--- config.mk ---
export PLATFORM = ihp-sg13g2
export DESIGN_NAME = alu_arbiter
export DESIGN_NICKNAME = d
export VERILOG_FILES = /design/src/rtl/alu_arbiter_pkg.sv /design/src/rtl/alu.sv /design/src/rtl/alu_arbiter_rr_arb2.sv /design/src/rtl/alu_arbiter.sv
export SDC_FILE = /design/constraint.sdc
export NUM_CORES = 1
export LEC_CHECK = 0
export BUFFER_PORTS_ARGS = -buffer_cell sg13g2_buf_2
export CELL_PAD_IN_SITES_DETAIL_PLACEMENT = 0
export CELL_PAD_IN_SITES_GLOBAL_PLACEMENT = 1
export CORE_MARGIN = 20
export CORE_UTILIZATION = 43
export DETAILED_ROUTE_END_ITERATION = 10
export PLACE_DENSITY = 0.86
export SETUP_SLACK_MARGIN = 0.2
export SYNTH_ARGS = -nofsm -noshare
export SYNTH_HDL_FRONTEND = slang
export SYNTH_SLANG_ARGS = --single-unit
--- constraint.sdc ---
create_clock -name clk -period 2.5 [get_ports clk]
set_input_delay 0.5 -clock clk [delete_from_list [all_inputs] [get_ports clk]]
set_output_delay 0.5 -clock clk [all_outputs]
set_load 0.05 [all_outputs]
--- src/rtl/alu_arbiter_pkg.sv ---
// Shared constants for alu_arbiter: ALU op codes, flag bit positions and flag packing.
package alu_arbiter_pkg;

  localparam int unsigned AluOpW = 7;
  localparam int unsigned FlagsW = 4;

  localparam int unsigned FlagCout = 0;
  localparam int unsigned FlagZero = 1;
  localparam int unsigned FlagSign = 2;
  localparam int unsigned FlagOvf  = 3;

  localparam logic [AluOpW-1:0] AluAdd  = 7'h00;
  localparam logic [AluOpW-1:0] AluSub  = 7'h01;
  localparam logic [AluOpW-1:0] AluAnd  = 7'h02;
  localparam logic [AluOpW-1:0] AluOr   = 7'h03;
  localparam logic [AluOpW-1:0] AluXor  = 7'h04;
  localparam logic [AluOpW-1:0] AluLsl  = 7'h05;
  localparam logic [AluOpW-1:0] AluLsr  = 7'h06;
  localparam logic [AluOpW-1:0] AluSmul = 7'h07;

  function automatic logic [FlagsW-1:0] pack_flags(input logic cout, input logic zero,
                                                   input logic sign, input logic ovf);
    logic [FlagsW-1:0] f;
    f           = '0;
    f[FlagCout] = cout;
    f[FlagZero] = zero;
    f[FlagSign] = sign;
    f[FlagOvf]  = ovf;
    return f;
  endfunction

endpackage

--- src/rtl/alu.sv ---
// Combinational N-bit ALU; SUB reports borrow on cout, SMUL keeps the low N bits.
module alu
  import alu_arbiter_pkg::*;
#(
  parameter int unsigned N   = 8,
  parameter int unsigned OpW = AluOpW
) (
  input  logic [OpW-1:0] op_i,
  input  logic [N-1:0]   a_i,
  input  logic [N-1:0]   b_i,
  input  logic           cin_i,
  output logic [N-1:0]   out_o,
  output logic           cout_o,
  output logic           zero_o,
  output logic           sign_o,
  output logic           overflow_o
);

  logic [N:0]     sum;
  logic [2*N-1:0] prod;

  always_comb begin
    sum        = '0;
    prod       = '0;
    out_o      = '0;
    cout_o     = 1'b0;
    overflow_o = 1'b0;
    case (op_i)
      AluAdd: begin
        sum        = {1'b0, a_i} + {1'b0, b_i} + {{N{1'b0}}, cin_i};
        out_o      = sum[N-1:0];
        cout_o     = sum[N];
        overflow_o = (a_i[N-1] == b_i[N-1]) && (sum[N-1] != a_i[N-1]);
      end
      AluSub: begin
        sum        = {1'b0, a_i} - {1'b0, b_i} - {{N{1'b0}}, cin_i};
        out_o      = sum[N-1:0];
        cout_o     = sum[N];
        overflow_o = (a_i[N-1] != b_i[N-1]) && (sum[N-1] != a_i[N-1]);
      end
      AluAnd: out_o = a_i & b_i;
      AluOr:  out_o = a_i | b_i;
      AluXor: out_o = a_i ^ b_i;
      AluLsl: out_o = a_i << b_i;
      AluLsr: out_o = a_i >> b_i;
      AluSmul: begin
        prod       = $signed({{N{a_i[N-1]}}, a_i}) * $signed({{N{b_i[N-1]}}, b_i});
        out_o      = prod[N-1:0];
        overflow_o = prod[2*N-1:N] != {N{prod[N-1]}};
      end
      default: out_o = '0;
    endcase
    zero_o = (out_o == '0);
    sign_o = out_o[N-1];
  end

endmodule

--- src/rtl/alu_arbiter_rr_arb2.sv ---
// Two-way round-robin grant; last_grant moves only when a granted request is accepted.
module alu_rr_arb2 (
  input  logic clk_i,
  input  logic rst_ni,
  input  logic valid0_i,
  input  logic valid1_i,
  input  logic accept_i,
  output logic grant0_o,
  output logic grant1_o
);

  logic last_grant_q;

  always_comb begin
    grant0_o = valid0_i & (~valid1_i | last_grant_q);
    grant1_o = valid1_i & (~valid0_i | ~last_grant_q);
  end

  // Resetting to 1 lets requester 0 win the first contention.
  always_ff @(posedge clk_i or negedge rst_ni) begin
    if (!rst_ni) begin
      last_grant_q <= 1'b1;
    end else if (accept_i && (grant0_o || grant1_o)) begin
      last_grant_q <= grant1_o;
    end
  end

endmodule

--- src/rtl/alu_arbiter.sv ---
// Two requesters share one ALU through a 2-stage pipeline with a tagged response channel.
// Define ALU_ARB_CARRY_CHAIN_EN for per-requester carry chaining (use_carry inputs).
module alu_arbiter
  import alu_arbiter_pkg::*;
#(
  parameter int unsigned N    = 8,
  parameter int unsigned OP_W = AluOpW
) (
  input  logic              clk,
  input  logic              rst_n,
  input  logic              req0_valid,
  output logic              req0_ready,
  input  logic [OP_W-1:0]   req0_op,
  input  logic [N-1:0]      req0_a,
  input  logic [N-1:0]      req0_b,
  input  logic              req0_cin,
`ifdef ALU_ARB_CARRY_CHAIN_EN
  input  logic              req0_use_carry,
  input  logic              req1_use_carry,
`endif
  input  logic              req1_valid,
  output logic              req1_ready,
  input  logic [OP_W-1:0]   req1_op,
  input  logic [N-1:0]      req1_a,
  input  logic [N-1:0]      req1_b,
  input  logic              req1_cin,
  output logic              rsp_valid,
  input  logic              rsp_ready,
  output logic              rsp_id,
  output logic [N-1:0]      rsp_out,
  output logic [FlagsW-1:0] rsp_flags
);

  logic            s1_valid_q, s2_valid_q;
  logic            s1_adv, s2_adv, accept, take;
  logic            grant0, grant1;
  logic [OP_W-1:0] s1_op_q;
  logic [N-1:0]    s1_a_q, s1_b_q;
  logic            s1_cin_q, s1_id_q;
  logic [N-1:0]    alu_out;
  logic            alu_cin, alu_cout, alu_zero, alu_sign, alu_ovf;

  always_comb begin
    s2_adv     = ~s2_valid_q | rsp_ready;
    s1_adv     = s1_valid_q & s2_adv;
    accept     = ~s1_valid_q | s2_adv;
    take       = accept & (grant0 | grant1);
    req0_ready = rst_n & accept & grant0;
    req1_ready = rst_n & accept & grant1;
    rsp_valid  = s2_valid_q;
  end

  alu_rr_arb2 u_arb (
    .clk_i    (clk),
    .rst_ni   (rst_n),
    .valid0_i (req0_valid),
    .valid1_i (req1_valid),
    .accept_i (accept),
    .grant0_o (grant0),
    .grant1_o (grant1)
  );

  always_ff @(posedge clk or negedge rst_n) begin
    if (!rst_n) begin
      s1_valid_q <= 1'b0;
      s1_op_q    <= '0;
      s1_a_q     <= '0;
      s1_b_q     <= '0;
      s1_cin_q   <= 1'b0;
      s1_id_q    <= 1'b0;
    end else if (take) begin
      s1_valid_q <= 1'b1;
      s1_op_q    <= grant1 ? req1_op  : req0_op;
      s1_a_q     <= grant1 ? req1_a   : req0_a;
      s1_b_q     <= grant1 ? req1_b   : req0_b;
      s1_cin_q   <= grant1 ? req1_cin : req0_cin;
      s1_id_q    <= grant1;
    end else if (s1_adv) begin
      s1_valid_q <= 1'b0;
    end
  end

`ifdef ALU_ARB_CARRY_CHAIN_EN
  logic       s1_use_carry_q;
  logic [1:0] carry_q;

  // The previous op of the same id has always left s1, so carry_q is already current.
  always_ff @(posedge clk or negedge rst_n) begin
    if (!rst_n) begin
      s1_use_carry_q <= 1'b0;
      carry_q        <= '0;
    end else begin
      if (take) begin
        s1_use_carry_q <= grant1 ? req1_use_carry : req0_use_carry;
      end
      if (s1_adv) begin
        carry_q[s1_id_q] <= alu_cout;
      end
    end
  end

  always_comb alu_cin = s1_use_carry_q ? carry_q[s1_id_q] : s1_cin_q;
`else
  always_comb alu_cin = s1_cin_q;
`endif

  alu #(
    .N   (N),
    .OpW (OP_W)
  ) u_alu (
    .op_i       (s1_op_q),
    .a_i        (s1_a_q),
    .b_i        (s1_b_q),
    .cin_i      (alu_cin),
    .out_o      (alu_out),
    .cout_o     (alu_cout),
    .zero_o     (alu_zero),
    .sign_o     (alu_sign),
    .overflow_o (alu_ovf)
  );

  always_ff @(posedge clk or negedge rst_n) begin
    if (!rst_n) begin
      s2_valid_q <= 1'b0;
      rsp_id     <= 1'b0;
      rsp_out    <= '0;
      rsp_flags  <= '0;
    end else if (s1_adv) begin
      s2_valid_q <= 1'b1;
      rsp_id     <= s1_id_q;
      rsp_out    <= alu_out;
      rsp_flags  <= pack_flags(alu_cout, alu_zero, alu_sign, alu_ovf);
    end else if (rsp_ready) begin
      s2_valid_q <= 1'b0;
    end
  end

endmodule
Word-level counts from Yosys, hierarchy flattened --
Cells that the tools add are included.
Storage, ports and cells: register bits 41, input bits 53, output and inout port bits 16, word-level logic and storage cells 69
Operators by class: reduce and logical (&&, ||, !) cells 8, multiply operators 1, bitwise logic cells 20, equality and inequality tests 12, muxes and demuxes 11, add/subtract/negate cells 4, shift-type cells 2
Operators with widths (number):
- 8-bit case mux with 8 select lines | 1
- 7-bit by 3-bit equality test with 1-bit output (second input constant) | 4
- 8-bit by 8-bit multiplier with 16-bit output | 1
- 8-bit 2-to-1 mux | 2
- 7-bit by 2-bit equality test with 1-bit output (second input constant) | 2
- 8-bit by 8-bit adder with 9-bit output | 1
- 9-bit by 1-bit adder with 9-bit output | 1
- 8-bit by 8-bit subtractor with 9-bit output | 1
- 9-bit by 1-bit subtractor with 9-bit output | 1
- 8-bit bitwise AND | 1
- 8-bit zero test | 1
- 8-bit != test | 1
- 8-bit bitwise OR | 1
- 8-bit by 8-bit left shift with 8-bit output | 1
- 8-bit by 8-bit right shift with 8-bit output | 1
- 8-bit bitwise XOR | 1
- 1-bit bitwise AND | 7
- 7-bit by 1-bit equality test with 1-bit output (second input constant) | 1
- 7-bit zero test | 1
- 7-bit 2-to-1 mux | 1
- 1-bit 2-to-1 mux | 5
- 1-bit NOT | 5
- 1-bit bitwise OR | 5
- 2-bit nonzero test | 2
- other kinds (6) | 10

Logic depth before layout (Yosys ltp) --
word-level depth 6, mapped depth 22, depth with buffers taken out 17

Cells and area by module --
A second synthesis with hierarchy kept.
Unflattened totals: cell total of the unflattened synthesis 963, area, all modules 11736.2 µm²
By module, submodules not included:
- alu | cells each 835, instances 1, area an instance 8267.1 µm²
- alu_arbiter | cells each 120, instances 1, area an instance 3360.3 µm²
- alu_rr_arb2 | cells each 8, instances 1, area an instance 108.9 µm²

Least setup slack after synthesis --
No wires, ideal clock.
path type reg2reg, from register s1_a_q[1], to register rsp_flags[3], stages on the path, launching flop included 20, path slack -0.131 ns, arrival 2.508 ns, clock period less this slack 2.631 ns, path through dfrbpq_1 -> buf_8 -> nand2_2 -> xor2_1 -> xor2_1 -> xnor2_1 -> a221oi_1 -> a22oi_1 -> xor2_1 -> a21o_1 -> a221oi_1 -> or3_1 -> buf_8 -> and4_1 -> o21ai_1 -> or3_1 -> a21o_1 -> a21o_1 -> a221oi_1 -> o21ai_1
On the way: longest elaborated chain between the ends 5, elaborated cells on any way between the ends 11, those cells by class add/sub: 4; mul: 1; eq/ne: 3; mux: 1; reduce/logical: 2
RTL lines:
- start, declared | line alu_arbiter.sv:38 | logic [N-1:0] s1_a_q, s1_b_q;
- start signal, assigned | line alu_arbiter.sv:74 | s1_a_q <= grant1 ? req1_a : req0_a;
- parallel branches: the longest is 4 deep, another holds 8-bit by 8-bit multiplier with 16-bit output
- 1-bit case mux with 3 select lines * | line alu.sv:28 | case (op_i)
- end signal, assigned | line alu_arbiter.sv:132 | rsp_flags <= pack_flags(alu_cout, alu_zero, alu_sign, alu_ovf);
- end, declared | line alu_arbiter.sv:31 | output logic [FlagsW-1:0] rsp_flags
Every way passes the cells marked *. A chain may end at the register's enable or synchronous reset.

Final worst setup path --
from register s1_a_q[2], to register rsp_flags[3]
Same word-level chain as after synthesis.

==> flow_summary.ini <==
[outcome]
outcome = finished, violations left
violations = setup timing

[timing]
max_slew.worst_pin.slew_ps = 351
drv_fanout = 0
finalClockSkew_ps = 5.05
hold_violations = 0
rsz0062_at_grt = true
setup-tns-final_ps = -517
period_share = 1.13
timing.slew.headroom = 0.860
finalSetupViolCount = 3
timing.final.max_slew_violations = 0
finalWorstSetupSlack_ps = -316
post-route-min-period_ps = 2820
fmax_mhz = 355

[cts]
clock-sinks = 40
root_buffer = buf_8
cts_tree = done
ctsLongestPathBuffers = 2
htreeDepth = 3
cts_hold_buf = 0
clkSlewWorstSetupHoldPaths_ps = 30
cts-buffers-inserted = 9
insertion_delay_ps = 170

[power]
power.share.switching = 0.464
pwr-share-clk = 0.050
power_density_mw_per_mm2 = 563
switching_power_mw = 4.01
seq_power_share = 0.128
comb_power_share = 0.822
power.internal_mw = 4.62
ir_worst_vdd_uv = 28400
p_leak_nw = 806

[critical_path]
worstSetupPathType = flip-flop to flip-flop
ff2ff_path_depth = 20
r2r-end = rsp_flags[3]$_DFFE_PN0P_
r2r_start = s1_a_q[2]$_DFFE_PN0P_
cp-endpoint = rsp_flags[3]$_DFFE_PN0P_
worstPathArrival_ps = 2860
cp-end-kind = flip-flop
path_max_fanout = 8
crit_path_start_kind = flip-flop
critPathRequiredTime_ps = 2550
critPathLaunch = s1_a_q[2]$_DFFE_PN0P_
rrSetupSlack_ps = -320

[synth]
synth-xor-area-share = 0.137
synth_comb_area_leader = simple AND/OR/NAND/NOR gates
ys.flop_type = dfrbpq_1
syn_avg_cell_area_um2 = 11.5
synth_area_mm2 = 0.0120
synthSimpleGateAreaFrac = 0.303
synth-compound-area-share = 0.258
synthCells = 1044
ys_ff_latch = 40
syn_nets = 1097
synth.mux.area_fraction = 0.0513
ys_seq_area_frac = 0.163
ys_warn_count = 1
synth.distinct_cells = 33

[global_route]
grtUsageTotal = 0.101
grt_pass1_vias = 8293
grt_max_degree = 9
grt_first_pass_wirelength_mm = 51.4
antenna_found_initial = 0
overflow = 0

[routing]
initialDrtViolationCount = 573
vias = 8667
drc = 0
ant_nets = 0
routed_wl_mm = 32.4
post_drt_wl_per_cell_um = 22.9
avgViaCountPerCell = 6.12
firstDrtPassIters = 5

[floorplan]
start_util = 0.444
std_cell_rows = 43
die_y_um = 207
die_w_um = 207
dieArea_mm2 = 0.0429
nWellTaps = 0
io-pin-count = 69
core_mm2 = 0.0271

[finish]
final_cell_mix = buf_1, o21ai_1, nand2_1
final_core_util = 0.566
n_fill_cell = 1651
layout-drive-gt1-share = 0.124
multi_input_area_mm2 = 0.00908
num_antenna_cells = 0
regArea_mm2 = 0.00198
final_common_cell = buf_1
area_growth_pct = 27.5
fin_nets = 1472
stdcell_count = 1417

[place]
hpwl_mm = 26.3
port_buffers = 68
gp_congestion = 0.599
dp_slack_ps = -305
place_inst = 1378

[worst_hold_path]
hold_path_class = flip-flop to flip-flop

[job]
maxCapViolations = 0
critical path, stage by stage (launching register included):
cell and delay, ps:
dfrbpq_2 220, buf_8 100, buf_8 80, and4_1 90, a22oi_1 90, o21ai_1 100
or2_1 130, a221oi_1 230, xnor2_1 160, a21o_1 160, and2_1 120, a221oi_1 100
or3_1 200, buf_1 90, nand3_1 50, and4_2 220, nand3_1 90, a21o_1 130
a21o_1 110, a221oi_1 140, o21ai_1 80
worst min path at each step:
| stage | from | endpoint | cells after the start |
|---|---|---|---|
| finish | u_arb.last_grant_q$_DFFE_PN1P_ | u_arb.last_grant_q$_DFFE_PN1P_ | 2 |
| CTS | rsp_out[3]$_DFFE_PN0P_ | rsp_out[3]$_DFFE_PN0P_ | 2 |
| floorplan | u_arb.last_grant_q$_DFFE_PN1P_ | u_arb.last_grant_q$_DFFE_PN1P_ | 2 |
| global placement | rsp_flags[1]$_DFFE_PN0P_ | rsp_flags[1]$_DFFE_PN0P_ | 2 |
| detailed placement | rsp_out[3]$_DFFE_PN0P_ | rsp_out[3]$_DFFE_PN0P_ | 2 |
| global route | rsp_out[3]$_DFFE_PN0P_ | rsp_out[3]$_DFFE_PN0P_ | 2 |
cells in the mapped netlist (7+ instances only):
cell	n	area, µm²
inv_1	24	131
nand4_1	17	185
nor2b_1	19	172
a22oi_1	36	391
buf_2	16	145
nor3_1	20	181
or2_1	14	127
and3_1	7	88.9
and2_1	34	308
nand3_1	28	254
mux2_1	34	617
buf_8	8	189
nor2_1	98	711
a21o_1	25	318
xor2_1	34	494
nand2b_1	30	272
dfrbpq_1	40	1960
xnor2_1	79	1150
a221oi_1	22	319
a21oi_1	84	762
and4_1	8	116
nand2_1	128	929
buf_4	11	160
o21ai_1	143	1300
buf_1	58	421
timing repair:
action / 4_1_cts / 5_1_grt
cloned: 0 / 0
pin swaps: 19 / 37
endpoints found under the setup margin: 5 / 5
resized for setup: 23 / 37
setup buffers: 17 / 13
power by group through the flow:
stage	logic [mW]	registers, mW	clock network, mW
after global placement	6.44	1.10	0
after floorplan	4.59	1.14	0
after CTS	6.81	1.10	0.444
after detailed placement	6.57	1.10	0
final	7.09	1.11	0.435
after global routing	7.84	1.12	0.470
cell families after synthesis:
group,after synthesis
multiplexers,34
buffers and inverters,118
AND/OR/NAND/NOR,428
AO/OA/AOI/OAI,311
flip-flops,40
XOR/XNOR,113
final cells by class:
class	instances	area share
multi-input combinational	886	0.592
timing repair buffer	457	0.255
sequential	40	0.129
clock buffer	9	0.0139
inverter	25	0.00912
state kept, by name, indices dropped and copies added, names as in the netlist:
register,flops
s1_valid_q,1
rsp_flags,4
s1_id_q,1
alu_cin,1
s1_op_q,7
rsp_out,7
s1_a_q,8
u_arb.last_grant_q,1
rsp_valid,1
s1_b_q,8
rsp_id,1
through the flow:
| step | hold WS (ps) | area (µm²) | total power [mW] |
|---|---|---|---|
| final | 290 | 15300 | 8.63 |
| after global routing | 302 | 15300 | 9.42 |
| after CTS | 292 | 15000 | 8.36 |
| after detailed placement | 284 | 14600 | 7.67 |
| after global placement | 277 | 14600 | 7.54 |
| after floorplan | 269 | 12000 | 5.73 |
per-layer routing:
layer | track usage | wire [µm]
Metal5 | 0 | 23
Metal4 | 0.00586 | 2740
Metal3 | 0.150 | 13500
Metal2 | 0.260 | 16200
No activity file was read; power rests on OpenSTA's default activity.
